File: config.mk
export PLATFORM = asap7
export DESIGN_NAME = seg7_readback_decoder
export DESIGN_NICKNAME = d
export VERILOG_FILES = /design/src/rtl/seg7_pkg.sv /design/src/rtl/seg7_stabilizer.sv /design/src/rtl/seg7_readback_decoder.sv
export SDC_FILE = /design/constraint.sdc
export NUM_CORES = 1
export LEC_CHECK = 0
export ABC_AREA = 1
export ABC_CLOCK_PERIOD_IN_PS = 825
export BUFFER_PORTS_ARGS = -buffer_cell BUFx2_ASAP7_75t_R
export CAP_MARGIN = 20
export CORE_ASPECT_RATIO = 0.7
export CORE_MARGIN = 1
export CORE_UTILIZATION = 64
export CORNER = TC
export CTS_BUF_LIST = BUFx16f_ASAP7_75t_R
export DETAILED_ROUTE_END_ITERATION = 12
export GPL_TIMING_DRIVEN = 0
export PLACE_DENSITY = 0.9
export SYNTH_ARGS = -nofsm -noshare
export SYNTH_HDL_FRONTEND = slang
export SYNTH_SLANG_ARGS = --single-unit
File: constraint.sdc
# times in ps, capacitances in fF
create_clock -name clk -period 825 [get_ports clk]
set_clock_uncertainty 15 [all_clocks]
set_input_delay 82.5 -clock clk [delete_from_list [all_inputs] [get_ports clk]]
set_output_delay 82.5 -clock clk [all_outputs]
set_load 3 [all_outputs]
File: src/rtl/seg7_pkg.sv
// seg7_pkg: shared definitions for the 7-segment readback decoder.
//   - segment bit indices (bit0 = a ... bit6 = g, 1 = lit)
//   - blank pattern and the 16-entry hex code table
//   - seg7_to_hex(): pattern -> {legal, digit[3:0]}
//   - sequence FSM state type
package seg7_pkg;

  localparam int SEG_A = 0;
  localparam int SEG_B = 1;
  localparam int SEG_C = 2;
  localparam int SEG_D = 3;
  localparam int SEG_E = 4;
  localparam int SEG_F = 5;
  localparam int SEG_G = 6;

  localparam logic [6:0] SEG_BLANK = 7'h00;

  // Entry i is the lit-segment pattern for hex digit i (0..9, A, b, C, d, E, F).
  localparam logic [15:0][6:0] SEG_CODES = {
    7'h71, 7'h79, 7'h5E, 7'h39, 7'h7C, 7'h77, 7'h6F, 7'h7F,
    7'h07, 7'h7D, 7'h6D, 7'h66, 7'h4F, 7'h5B, 7'h06, 7'h3F
  };

  typedef enum logic [0:0] {
    IDLE  = 1'b0,
    TRACK = 1'b1
  } seq_state_t;

  // Returns {legal, digit}. Blank and unknown patterns come back as not legal.
  function automatic logic [4:0] seg7_to_hex(input logic [6:0] pattern);
    logic [4:0] res;
    res = 5'b0;
    for (int i = 0; i < 16; i++) begin
      if (pattern == SEG_CODES[i]) res = {1'b1, 4'(i)};
    end
    return res;
  endfunction

endpackage

File: src/rtl/seg7_stabilizer.sv
// seg7_stabilizer: synchronises the asynchronous segment pattern, requires it to
// be stable for STABLE_CYCLES consecutive synced samples, and remembers the last
// accepted pattern so that the same pattern is never reported twice.
// Ports:
//   clk         in   system clock
//   rst         in   synchronous active-high reset
//   seg_in      in   raw segment pattern (async to clk)
//   accept_stb  out  1 in the cycle a new stable pattern is accepted
//   pattern     out  the synced pattern being accepted (valid with accept_stb)
module seg7_stabilizer
  import seg7_pkg::*;
#(
  parameter int STABLE_CYCLES = 4
) (
  input  logic       clk,
  input  logic       rst,
  input  logic [6:0] seg_in,
  output logic       accept_stb,
  output logic [6:0] pattern
);

  localparam int CW = (STABLE_CYCLES < 2) ? 1 : $clog2(STABLE_CYCLES + 1);
  localparam logic [CW-1:0] CNT_MAX = CW'(STABLE_CYCLES);

  logic [6:0]    s1_q, s2_q, prev_q, accepted_q;
  logic [CW-1:0] cnt_q, cnt_d;

  always_comb begin
    cnt_d = cnt_q;
    if (s2_q != prev_q) cnt_d = CW'(1);
    else if (cnt_q != CNT_MAX) cnt_d = cnt_q + CW'(1);
  end

  // Decided on the edge where the count reaches its limit, so a pattern settled
  // before edge 1 is accepted on edge STABLE_CYCLES+2.
  assign accept_stb = (cnt_d == CNT_MAX) && (s2_q != accepted_q);
  assign pattern    = s2_q;

  always_ff @(posedge clk) begin
    if (rst) begin
      s1_q       <= SEG_BLANK;
      s2_q       <= SEG_BLANK;
      prev_q     <= SEG_BLANK;
      accepted_q <= SEG_BLANK;
      cnt_q      <= '0;
    end else begin
      s1_q   <= seg_in;
      s2_q   <= s1_q;
      prev_q <= s2_q;
      cnt_q  <= cnt_d;
      if (accept_stb) accepted_q <= s2_q;
    end
  end

endmodule

File: src/rtl/seg7_readback_decoder.sv
// seg7_readback_decoder: recovers hex digits from a raw 7-segment pattern,
// flags illegal patterns and checks a modulo-MODULUS up-count sequence.
// Ports:
//   clk          in   system clock
//   rst          in   synchronous active-high reset
//   seg_in       in   segment pattern, bit0=a .. bit6=g, async to clk
//   digit_out    out  last accepted legal digit
//   digit_valid  out  1-cycle pulse on a newly accepted legal digit
//   digit_err    out  1-cycle pulse on a newly accepted illegal, non-blank pattern
//   blank        out  high while the last accepted pattern is blank
//   seq_ok       out  high while the last accepted digit followed the sequence
//   seq_err_cnt  out  saturating count of sequence violations
//
// state | meaning
// IDLE  | no reference digit yet (after reset or blank)
// TRACK | digit_out holds the reference for the next expected digit
module seg7_readback_decoder
  import seg7_pkg::*;
#(
  parameter int STABLE_CYCLES = 4,
  parameter int MODULUS       = 8,
  parameter int ERR_W         = 8
) (
  input  logic             clk,
  input  logic             rst,
  input  logic [6:0]       seg_in,
  output logic [3:0]       digit_out,
  output logic             digit_valid,
  output logic             digit_err,
  output logic             blank,
  output logic             seq_ok,
  output logic [ERR_W-1:0] seq_err_cnt
);

  logic       accept_stb;
  logic [6:0] pattern;

  seg7_stabilizer #(
    .STABLE_CYCLES(STABLE_CYCLES)
  ) u_stab (
    .clk       (clk),
    .rst       (rst),
    .seg_in    (seg_in),
    .accept_stb(accept_stb),
    .pattern   (pattern)
  );

  logic [4:0]       dec;
  logic             legal;
  logic [3:0]       dec_digit;
  logic [4:0]       expected;
  logic             in_seq;

  seq_state_t       state_q, state_d;
  logic [3:0]       digit_q, digit_d;
  logic             valid_q, valid_d;
  logic             err_q, err_d;
  logic             blank_q, blank_d;
  logic             ok_q, ok_d;
  logic [ERR_W-1:0] cnt_q, cnt_d;

  assign dec       = seg7_to_hex(pattern);
  assign legal     = dec[4];
  assign dec_digit = dec[3:0];

  // The expected value is always < MODULUS, so any digit >= MODULUS mismatches.
  assign expected = ({1'b0, digit_q} + 5'd1) % 5'(MODULUS);
  assign in_seq   = ({1'b0, dec_digit} == expected);

  always_comb begin
    state_d = state_q;
    digit_d = digit_q;
    valid_d = 1'b0;
    err_d   = 1'b0;
    blank_d = blank_q;
    ok_d    = ok_q;
    cnt_d   = cnt_q;
    if (accept_stb) begin
      if (pattern == SEG_BLANK) begin
        blank_d = 1'b1;
        state_d = IDLE;
        ok_d    = 1'b0;
      end else if (!legal) begin
        err_d   = 1'b1;
        blank_d = 1'b0;
      end else begin
        valid_d = 1'b1;
        blank_d = 1'b0;
        digit_d = dec_digit;
        if (state_q == IDLE) begin
          ok_d    = 1'b0;
          state_d = TRACK;
        end else if (in_seq) begin
          ok_d = 1'b1;
        end else begin
          ok_d = 1'b0;
          if (cnt_q != '1) cnt_d = cnt_q + ERR_W'(1);
        end
      end
    end
  end

  always_ff @(posedge clk) begin
    if (rst) begin
      state_q <= IDLE;
      digit_q <= 4'h0;
      valid_q <= 1'b0;
      err_q   <= 1'b0;
      blank_q <= 1'b1;
      ok_q    <= 1'b0;
      cnt_q   <= '0;
    end else begin
      state_q <= state_d;
      digit_q <= digit_d;
      valid_q <= valid_d;
      err_q   <= err_d;
      blank_q <= blank_d;
      ok_q    <= ok_d;
      cnt_q   <= cnt_d;
    end
  end

  assign digit_out   = digit_q;
  assign digit_valid = valid_q;
  assign digit_err   = err_q;
  assign blank       = blank_q;
  assign seq_ok      = ok_q;
  assign seq_err_cnt = cnt_q;

endmodule

Yosys cells after proc, flatten, opt, wreduce, memory -nomap -nowiden
Index checks and enable logic that the tools add are counted.

storage, ports and cells
  output and inout bits = 16
  input port bits = 9
  register bits after elaboration = 48
  word-level logic and storage cells = 74

cells by class
  reduce and logical (&&, ||, !) cells = 7
  multiplexer cells = 27
  add/subtract/negate cells = 3
  bitwise logic cells = 3
  eq/ne operators = 22

operator list
  cell                 count
  $eq 7x7->1 const B   12
  $mux 5               16
  $eq 7x3->1 const B   2
  $eq 7x6->1 const B   2
  $ne 7x7->1           2
  $mux 1               9
  $add 8x1->8 const B  1
  $ne 8x8->1 const B   1
  $logic_not 7->1      1
  $add 3x1->3 const B  2
  $mux 3               2
  $reduce_and 6->1     1
  $eq 4x3->1           1
  $eq 3x3->1 const B   1
  $ne 3x3->1 const B   1
  $not 1->1            3
  $reduce_and 3->1     1
  $reduce_or 3->1      1
  $reduce_and 2->1     1
  $reduce_bool 2->1    1
  $logic_and 1x1->1    1

Longest topological paths before layout
Gate-level depths: netlist of the first run.

  depth after elaboration = 22
  depth in mapped cells = 15
  mapped depth without buffers = 14

Cells and area by module
From an unflattened synthesis of the first run, not the netlist that was laid out.

unflattened totals
  cells, all modules = 370
  area total of the unflattened synthesis = 47.093 µm²

by module, submodules not included
  module                 area an instance (µm²)  times used  seq. area each (µm²)  cells each
  seg7_readback_decoder  25.340                  1           4.957                 219
  seg7_stabilizer        21.753                  1           9.040                 151

Least setup slack after synthesis of the first run
OpenSTA, ideal clock, no wires.

  kind = reg2reg
  start = reg u_stab.s2_q[2] (netlist: u_stab.pattern[2])
  end = reg cnt_q[6] (netlist: seq_err_cnt[6])
  period minus slack after synthesis = 346.5 ps
  buffers on the path = 1
  stages on the path, launching flop included = 13
  arrival time = 311.1 ps
  library setup time = 20.4 ps
  path slack = 478.5 ps
  required time = 789.6 ps
  cells stage by stage = DFFHQNx1 -> BUFx12f -> XNOR2x2 -> NAND2x1 -> NOR2x2 -> NAND2x2 -> NOR2x2 -> NOR2x2 -> NAND2x2 -> NOR3x2 -> OAI21x1 -> AND2x4 -> NOR2x2

on the way
  word-level cells in the longest chain between the ends = 19
  elaborated cells between the ends (all ways) = 42
  those cells by class = eq/ne: 20; mux: 17; bitwise: 2; reduce/logical: 3

RTL lines
  item                                   RTL line                      RTL
  from (decl)                            seg7_stabilizer.sv:25         logic [6:0] s1_q, s2_q, prev_q, accepted_q;
  from (signal assigned)                 seg7_stabilizer.sv:48         s2_q <= s1_q;
  $eq 7x3->1                             seg7_pkg.sv:34                if (pattern == SEG_CODES[i]) res = {1'b1, 4'(i)};
  $mux 5 (15 in series)                  seg7_pkg.sv:34
  $eq 4x3->1                             seg7_readback_decoder.sv:68   assign in_seq = ({1'b0, dec_digit} == expected);
  $not 1->1 (no source line)             -
  $reduce_and 6->1 (no source line) (*)  -
  to (signal assigned)                   seg7_readback_decoder.sv:119  cnt_q <= cnt_d;
  to (decl)                              seg7_readback_decoder.sv:60   logic [ERR_W-1:0] cnt_q, cnt_d;

Mark *: on every way between the ends. The rest lies on a longest branch, timed or not.
A chain may end at the register's enable or synchronous reset.

Worst setup path after layout of the first run
  start = reg u_stab.s2_q[2] (netlist: u_stab.pattern[2])
  end = reg cnt_q[5] (netlist: seq_err_cnt[5])

The elaborated chain is that of the path after synthesis.

==> results of run 1 <==
-- per-layer routing --
layer  wire, um  track usage, %  vias up
M7            0               0        -
M2          270            18.9     1357
M5           14            2.16        0
M4           41            2.21       22
M3          302            15.3       83
M6            0               0        0
M1            -               -     1057
-- worst max-delay path by stage --
| stage | slack, ps | depth (start not counted) | endpoint |
|---|---|---|---|
| after global routing | 445 | 14 | seq_err_cnt[2] |
| after floorplan | 479 | 12 | seq_err_cnt[6] |
| final | 456 | 14 | seq_err_cnt[5] |
| after CTS | 458 | 15 | seq_err_cnt[6] |
| after global placement | 457 | 14 | seq_err_cnt[5] |
| after detailed placement | 455 | 15 | seq_err_cnt[6] |
-- report_power, final --
group / total (uW) / internal (uW) / switching [uW]
registers: 71.9 / 71.0 / 0.875
clock network: 76.5 / 50.4 / 26.0
logic: 17.0 / 7.44 / 9.56
-- cells by family after synthesis --
| family | count (synthesis) |
|---|---|
| XOR/XNOR | 24 |
| AO/OA/AOI/OAI | 43 |
| AND/OR/NAND/NOR | 158 |
| flip-flops | 48 |
| buffers and inverters | 56 |
-- state kept, by name, summed over array words and instances (netlist names) --
| name | count |
|---|---|
| u_stab.accepted_q | 7 |
| digit_out | 4 |
| seq_ok | 1 |
| u_stab.pattern | 7 |
| blank | 1 |
| digit_err | 1 |
| seq_err_cnt | 8 |
| state_q | 1 |
| digit_valid | 1 |
| u_stab.s1_q | 7 |
| u_stab.cnt_q | 3 |
| u_stab.prev_q | 7 |
-- critical path, stage by stage, from the launching register on --
cell and delay (ps):
DFFHQNx1 58, BUFx12f 27, NOR2x2 19, INVx1 20, NOR2x1 15, NAND2x1 14
NAND2x2 17, NOR2x1 19, INVx2 12, NOR2x1 11, NAND2x1 22, NAND3x1 17
AOI21x1 46, NOR2x1 24, NOR2x1 15
-- layout make-up --
class                   count  area, um^2
plain buffers              12        1.62
clock buffers               6        1.92
clock inverters             1      0.0583
fillers                   309        17.5
inverters                  44        2.19
multi-input cells         225        25.6
flip-flops and latches     48        14.0
well taps                  50        1.46
repair buffers             23        1.68
-- metrics by stage --
stage                     worst slack (ps)  cell area, um^2
after floorplan                        479             43.4
after global placement                 457             46.5
after detailed placement               455             46.5
after CTS                              458             48.5
after global routing                   445             48.5
final                                  456             48.5
-- placed cells by master, fill, tap and decap left out, types with 7 or more instances in the layout --
cell type	netlist	routed
NOR2x2	14	14
DFFHQNx1	48	48
AND2x2	14	14
BUFx2	5	28
INVx2	13	14
INVx1	29	29
AOI21x1	11	11
NAND3x1	7	7
OA21x2	13	13
NAND2x2	12	12
NOR2x1	56	56
XNOR2x2	15	15
NAND2x1	33	33
XOR2x2	7	7
OAI21x1	13	13
==> results.json, run 1 <==
{
  "critPathKind": "register to register",
  "die_y_um": 8.89,
  "hold_path.class": "register to register",
  "dr.pass1.iters": 4,
  "start_util_pct": 65.8,
  "synth_xor_area_share_pct": 8.94,
  "core_area_um2": 66.0,
  "worstSetupStartpoint": "u_stab.pattern[2]",
  "vdd_drop_max_v": 0.00147,
  "numCtsBuffers": 5,
  "holdBufCountCts": 0,
  "grt_pass1_wl_um": 1070,
  "die_x_um": 11.8,
  "whs_ps": 34.4,
  "reg2regPathDepth": 14,
  "nNetsFinal": 368,
  "final_util_pct": 73.5,
  "wire_per_inst_um": 1.54,
  "hold_viol": 0,
  "yosysMostFrequentCell": "NOR2x1",
  "critPathLaunchType": "register",
  "final_cells": 409,
  "end_kind": "register",
  "fin_tns_setup_ps": 0,
  "drc_errors": 0,
  "yosys.area.top_type": "DFFHQNx1",
  "grt_max_degree": 15,
  "required_ps": 838,
  "ctsLongestPathBuffers": 2,
  "fmax_mhz": 2710,
  "synth_area_leaders": "DFFHQNx1 (32%), NOR2x1 (11%), NAND2x1 (6.7%)",
  "cts_sinks": 48,
  "synth_top_area_share_pct": 32.2,
  "synth_compound_area_share_pct": 11.1,
  "overflow": 0,
  "syn_nets": 338,
  "via_per_inst": 6.16,
  "syn-cell-area_um2": 43.4,
  "htree_levels": 2,
  "syn_avg_cell_area_um2": 0.132,
  "die-area_um2": 105,
  "cts_tree": "done",
  "outcome": "completed",
  "report.final.setup_viol": 0,
  "clockRootBuffer": "BUFx16f",
  "max_slew.worst_pin.slew_ps": 83.3,
  "maxCapViolCount": 0,
  "clk_latency_ps": 41,
  "ys_ff_latch": 48,
  "cp.arrival_ps": 382,
  "drive_gt1_share_pct": 38.2,
  "synth_ff_type": "DFFHQNx1",
  "fp-row-count": 25,
  "finalWeightedCongestion": 0.530,
  "grt_use_total_pct": 7.92,
  "cts_resized": 0,
  "antenna_cells": 0,
  "antenna_left": 0,
  "crit_path_max_fanout": 8,
  "io_buffer_count": 23,
  "postRouteWirelength_um": 630,
  "io_pins": 25,
  "r2r_end": "seq_err_cnt[5]",
  "dr.first_iter.drc_count": 55,
  "synth_comb_area_leader": "simple AND/OR/NAND/NOR gates",
  "synthArstFlopShare_pct": 0,
  "hold_path.startpoint": "u_stab.s1_q[2]",
  "power.density_nw_per_um2": 3410,
  "leakage_uw": 0.0469,
  "min_to": "u_stab.pattern[2]",
  "min_period_ps": 369,
  "synth_commonest_cells": "NOR2x1 (56), DFFHQNx1 (48), NAND2x1 (33), INVx1 (29), XNOR2x2 (15)",
  "rsz0062_at_grt": "no",
  "grt_pass1_vias": 2449,
  "r2r_start": "u_stab.pattern[2]",
  "placed_cells": 402,
  "synth_fa_ha_area_share_pct": 0,
  "regToRegSetupSlack_ps": 456,
  "cts_setup_buffers": 0,
  "yosys_warnings": 1,
  "p_total_uw": 165,
  "synth_cell_types": 33,
  "clkSlewWorstSetupHoldPaths_ps": 11,
  "vias": 2519,
  "period_share_pct": 44.7,
  "synth-simple-area-share_pct": 39.0,
  "dpl.hpwl_um": 495,
  "area_growth_pct": 11.8,
  "slew_violations": 0,
  "seq_area_frac_synth_pct": 32.2,
  "syn_inst": 329,
  "hold-path-cell-count": 1,
  "maxSlewHeadroom_pct": 74.0
}
Power figures use the tool's default switching activity.
==> run 2: changes to the inputs <==
--- a/config.mk
+++ b/config.mk
@@ -5,18 +5,18 @@
 export SDC_FILE = /design/constraint.sdc
 export NUM_CORES = 1
 export LEC_CHECK = 0
-export ABC_AREA = 1
-export ABC_CLOCK_PERIOD_IN_PS = 825
+export ABC_AREA = 0
+export ABC_CLOCK_PERIOD_IN_PS = 370
 export BUFFER_PORTS_ARGS = -buffer_cell BUFx2_ASAP7_75t_R
 export CAP_MARGIN = 20
 export CORE_ASPECT_RATIO = 0.7
 export CORE_MARGIN = 1
-export CORE_UTILIZATION = 64
+export CORE_UTILIZATION = 60
 export CORNER = TC
 export CTS_BUF_LIST = BUFx16f_ASAP7_75t_R
 export DETAILED_ROUTE_END_ITERATION = 12
 export GPL_TIMING_DRIVEN = 0
-export PLACE_DENSITY = 0.9
+export PLACE_DENSITY = 0.86
 export SYNTH_ARGS = -nofsm -noshare
 export SYNTH_HDL_FRONTEND = slang
 export SYNTH_SLANG_ARGS = --single-unit
==> constraint.sdc (replaced) <==
# times in ps, capacitances in fF
create_clock -name clk -period 370 [get_ports clk]
set_clock_uncertainty 15 [all_clocks]
set_input_delay 37 -clock clk [delete_from_list [all_inputs] [get_ports clk]]
set_output_delay 37 -clock clk [all_outputs]
set_load 3 [all_outputs]
==> run 2 against run 1 <==
Net effect:
- the flow now finishes with violations (setup timing)
- worst setup slack worse by 460 ps
- combinational power is 100% higher
- synthesized cell count is 13% lower
- power is 110% higher
- sequential power is 120% higher
- clock-buffer cell count is 1 lower
- hold slack worse by 33 ps
- utilization is 2.5 points higher
- clock power is 110% higher
- cell area is 4.0% lower
- sequential cell count stayed put
- maximum frequency is 0.69% lower
- largest power group is now sequential cells
==> results.json, run 2 <==
{
  "syn_nets": 294,
  "antenna_cells": 0,
  "grt_pass1_wl_um": 1120,
  "wire_per_inst_um": 1.87,
  "cp.arrival_ps": 385,
  "syn_avg_cell_area_um2": 0.133,
  "drive_gt1_share_pct": 46.4,
  "maxCapViolCount": 0,
  "rsz0062_at_grt": "yes",
  "grt_pass1_vias": 2391,
  "max_slew.worst_pin.slew_ps": 63.8,
  "power.density_nw_per_um2": 7610,
  "fillers": 286,
  "cp_top_family": "simple AND/OR/NAND/NOR gates",
  "cp_slowest_cell": "DFFHQNx1",
  "yosys.area.top_type": "DFFHQNx1",
  "syn_inst": 285,
  "fin_tns_setup_ps": -2.64,
  "fp-row-count": 24,
  "vdd_drop_max_v": 0.00306,
  "cpMostUsedCell": "BUFx6f",
  "nNetsFinal": 355,
  "worstPathCellList": "BUFx6f -> AND4x1 -> AND3x4 -> AOI221x1 -> BUFx3 -> OAI21x1 -> OR3x2 -> AND3x1 -> BUFx6f -> AO31x2 -> AND3x2",
  "synth_cell_types": 39,
  "p_total_uw": 355,
  "path_buf_inv": 3,
  "slew_violations": 0,
  "htree_levels": 2,
  "yosysMostFrequentCell": "DFFHQNx1",
  "ctsLongestPathBuffers": 2,
  "yosys_warnings": 1,
  "antenna_left": 0,
  "dpl.hpwl_um": 506,
  "syn-cell-area_um2": 38.0,
  "io_buffer_count": 24,
  "grt_use_total_pct": 8.70,
  "period_share_pct": 100,
  "clockRootBuffer": "BUFx16f",
  "area_growth_pct": 22.5,
  "end_kind": "register",
  "die_y_um": 8.66,
  "synth_commonest_cells": "DFFHQNx1 (48), INVx1 (38), NOR2x1 (24), AND2x2 (15), AND3x1 (15)",
  "largest_reg_flops": 8,
  "die-area_um2": 99.7,
  "maxSlewHeadroom_pct": 80.1,
  "multi_input_area_um2": 21.2,
  "critPathLaunchType": "register",
  "slowest_delay_ps": 58,
  "final_common_cell": "DFFHQNx1",
  "dr.first_iter.drc_count": 32,
  "clk_latency_ps": 41,
  "cts_sinks": 48,
  "min_period_ps": 371,
  "violations": "setup timing",
  "io_pins": 25,
  "via_per_inst": 7.03,
  "core_area_um2": 61.2,
  "seq_area_frac_synth_pct": 36.8,
  "synthArstFlopShare_pct": 0,
  "finalWeightedCongestion": 0.584,
  "fmax_mhz": 2690,
  "crit_path_max_fanout": 7,
  "dr.pass1.iters": 2,
  "critPathKind": "register to register",
  "clkSlewWorstSetupHoldPaths_ps": 12,
  "start_util_pct": 62.1,
  "finalWorstSetupSlack_ps": -1.38,
  "vias": 2777,
  "mostFrequentLayoutCells": "DFFHQNx1 (48), INVx1 (37), BUFx2 (34)",
  "seq_area_um2": 14.0,
  "numCtsBuffers": 5,
  "synth_ff_type": "DFFHQNx1",
  "overflow": 0,
  "hold_viol": 0,
  "hold_path.class": "input pin to register",
  "die_x_um": 11.5,
  "required_ps": 383,
  "leakage_uw": 0.0485,
  "synth_area_leaders": "DFFHQNx1 (37%), NOR2x1 (5.5%), AO31x2 (4.9%)",
  "synth_top_area_share_pct": 36.8,
  "drc_errors": 0,
  "report.final.setup_viol": 2,
  "grt_max_degree": 16,
  "postRouteWirelength_um": 738,
  "cts_tree": "done",
  "ys_ff_latch": 48,
  "outcome": "complete, but fails checks"
}
-- run 2: timing repair --
action | CTS | global route
cloned | 0 | 0
endpoints found under the hold margin | 3 | 2
setup endpoints to repair | 14 | 15
resized for setup | 18 | 2
pin swaps | 13 | 19
hold buffers | 3 | 2
setup buffers | 17 | 8
-- run 2: final cells by class --
| type | instances | share of cell area (%) |
|---|---|---|
| sequential | 48 | 30.0 |
| multi-input combinational | 181 | 45.5 |
| timing repair buffer | 54 | 9.42 |
| buffer | 17 | 4.35 |
| clock inverter | 3 | 0.501 |
| clock buffer | 5 | 3.44 |
| tap | 48 | 3.00 |
| inverter | 39 | 3.72 |
-- run 2: metal layers --
layer | global-route usage, % | wire length [um] | vias to the layer above | share of wire, %
M5 | 2.35 | 18 | 0 | 2.4
M3 | 16.7 | 357 | 173 | 48
M2 | 21.0 | 290 | 1509 | 39
M4 | 2.15 | 72 | 23 | 9.8
M6 | 0 | 0 | 0 | 0
M7 | 0 | 0 | - | 0
M1 | - | - | 1072 | -
-- run 2: through the flow --
stage               worst slack, ps  utilization, %  instance area (um^2)  cells  hold WS (ps)
floorplan                    -0.909               -                  38.0    285          28.0
global placement              -21.8            67.3                  41.2    357          33.9
detailed placement            -24.9            67.3                  41.2    357          34.2
CTS                           -1.49            74.4                  45.6    385        0.0355
global route                  -7.60            76.1                  46.6    395          1.01
finish                        -1.38            76.1                  46.6    395          1.08
-- run 2: power by group --
part | internal [uW] | leakage [uW] | total [uW] | switching (uW)
Clock | 97.0 | 0.00281 | 160 | 63.0
Sequential | 158 | 0.0106 | 160 | 2.28
Combinational | 17.5 | 0.0350 | 34.5 | 16.9
Total | 273 | 0.0485 | 355 | 82.2
-- run 2: final timing paths --
path | depth (start not counted) | slack, ps | start | to
max | 11 | -1 | u_stab.pattern[3] | seq_err_cnt[6]
min | 2 | 1 | seg_in[5] | u_stab.s1_q[5]
max reg2reg | 11 | -1 | u_stab.pattern[3] | seq_err_cnt[6]
min reg2reg | 1 | 35 | u_stab.s1_q[1] | u_stab.pattern[1]
-- run 2: cell families (layout without fill, tap and decap cells) --
family	count (synthesis)	count (layout)	share of synthesized area [%]
compound gates	49	49	17.9
xor+xnor	17	17	7.24
buf+inv	56	118	9.08
flops	48	48	36.8
simple gates	115	115	28.9
==> run 3: changes to the inputs <==
--- a/config.mk
+++ b/config.mk
@@ -17,6 +17,7 @@
 export DETAILED_ROUTE_END_ITERATION = 12
 export GPL_TIMING_DRIVEN = 0
 export PLACE_DENSITY = 0.86
+export REMOVE_ABC_BUFFERS = 1
 export SYNTH_ARGS = -nofsm -noshare
 export SYNTH_HDL_FRONTEND = slang
 export SYNTH_SLANG_ARGS = --single-unit
==> run 3 against run 2 <==
Net effect:
- the flow still finishes with violations (setup timing)
- wire length rose by 8.3%
- largest power group unchanged
- maximum frequency shrank 5.8%
- utilization increased by 0.33 points
- non-clock buffer count grew 1
- combinational power about the same
- largest cell class unchanged
==> results.json, run 3 (synthesis gave the netlist of run 2 again) <==
{
  "wire_per_inst_um": 2.01,
  "place_ws_ps": -164,
  "start_util_pct": 62.1,
  "grt_pass1_vias": 2450,
  "nNetsFinal": 357,
  "finalWeightedCongestion": 0.561,
  "fillers": 224,
  "ctsLongestPathBuffers": 2,
  "maxSlewHeadroom_pct": 44.9,
  "dr.pass1.iters": 4,
  "postRouteWirelength_um": 799,
  "grt_use_total_pct": 9.01,
  "io_pins": 25,
  "leakage_uw": 0.0493,
  "dr.first_iter.drc_count": 77,
  "grt_pass1_wl_um": 1170,
  "cp.arrival_ps": 407,
  "outcome": "complete, but fails checks",
  "drive_gt1_share_pct": 48.1,
  "seq_area_um2": 14.1,
  "hold_path.class": "input pin to register",
  "power.density_nw_per_um2": 7570,
  "fin_area_um2": 46.8,
  "vdd_drop_max_v": 0.00461,
  "largest_reg_flops": 8,
  "die_y_um": 8.66,
  "antenna_cells": 0,
  "whs_ps": 0.196,
  "slew_violations": 0,
  "vias": 2866,
  "period_share_pct": 107,
  "final_cells": 397,
  "finalWorstSetupSlack_ps": -24.4,
  "report.final.setup_viol": 13,
  "drc_errors": 0,
  "overflow": 0,
  "violations": "setup timing",
  "multi_input_area_um2": 21.2,
  "critPathKind": "register to register",
  "cts_sinks": 48,
  "die-area_um2": 99.7,
  "area_growth_pct": 23.0,
  "htree_levels": 2,
  "final_common_cell": "DFFHQNx1",
  "max_slew.worst_pin.slew_ps": 176,
  "io_buffer_count": 24,
  "via_per_inst": 7.22,
  "dpl_cell_area_um2": 39.5,
  "critPathLaunchType": "register",
  "clkSlewWorstSetupHoldPaths_ps": 13,
  "clockRootBuffer": "BUFx16f",
  "cts_tree": "done",
  "grt_max_degree": 27,
  "antenna_left": 0,
  "placed_cells": 340,
  "fp-row-count": 24,
  "fmax_mhz": 2540,
  "maxCapViolCount": 0,
  "crit_path_max_fanout": 8,
  "core_area_um2": 61.2,
  "p_total_uw": 354,
  "clk_latency_ps": 41,
  "dpl.hpwl_um": 428,
  "die_x_um": 11.5,
  "rsz0062_at_grt": "yes",
  "numCtsBuffers": 5,
  "min_period_ps": 394,
  "required_ps": 383,
  "end_kind": "register",
  "hold_viol": 0,
  "mostFrequentLayoutCells": "DFFHQNx1 (41), INVx1 (38), BUFx3 (32)"
}
[run 3: changes by cell type in the layout (fill, tap and decap cells not counted), sizes merged]
cell	delta
BUF	+1
AND3	+1
[run 3: routing by layer]
metal / GRT usage, % / routed length [um] / part of all wire [%] / up-vias
M7: 0 / 0 / 0 / -
M6: 0 / 0 / 0 / 0
M5: 1.64 / 14 / 1.8 / 0
M4: 2.59 / 94 / 12 / 30
M3: 17.3 / 396 / 50 / 223
M2: 22.2 / 293 / 37 / 1533
M1: - / - / - / 1080
[run 3: final cells by class]
type                            instances  area share (%)
Clock buffer                            5            3.43
Clock inverter                          3           0.498
Inverter                               39            3.71
Multi-Input combinational cell        182            45.4
Sequential cell                        48            30.1
Tap cell                               48            2.99
Timing Repair Buffer                   72            13.9
[run 3: worst paths after layout]
check                     from                 to  slack (ps)  depth (start not counted)
max          u_stab.pattern[0]             seq_ok         -24                          9
min                  seg_in[1]     u_stab.s1_q[1]         0.2                          2
max reg2reg  u_stab.pattern[0]             seq_ok         -24                          9
min reg2reg     u_stab.s1_q[1]  u_stab.pattern[1]          34                          1
[run 3: metrics by stage]
stage / setup TNS (ps) / util (%)
after floorplan: -1649 / -
after global placement: -2483 / 64.4
after detailed placement: -2559 / 64.4
after CTS: -124 / 73.0
after global routing: -234 / 76.4
final: -175 / 76.4
[run 3: worst max-delay path, stage by stage, from the launching register on]
cell and delay [ps]:
DFFHQNx2 80, BUFx6f 31, AND3x1 17, OA211x2 35, NAND3x1 24, AND3x1 33
OA211x2 31, OAI21x1 33, OR5x1 59, NAND2x1 18
[run 3: power breakdown]
| group | switching, uW | total (uW) | internal (uW) |
|---|---|---|---|
| clock network | 61.3 | 158 | 96.9 |
| registers | 3.25 | 162 | 158 |
| logic | 16.4 | 34.7 | 18.2 |
[run 3: timing repair]
action                                  in CTS  in global routing
gates resized for setup                     18                  8
pin swaps                                   25                  6
setup buffers                               28                 15
hold buffers                                 0                  5
cloned                                       1                  0
hold endpoints to repair                     0                  5
endpoints found under the setup margin      23                 13
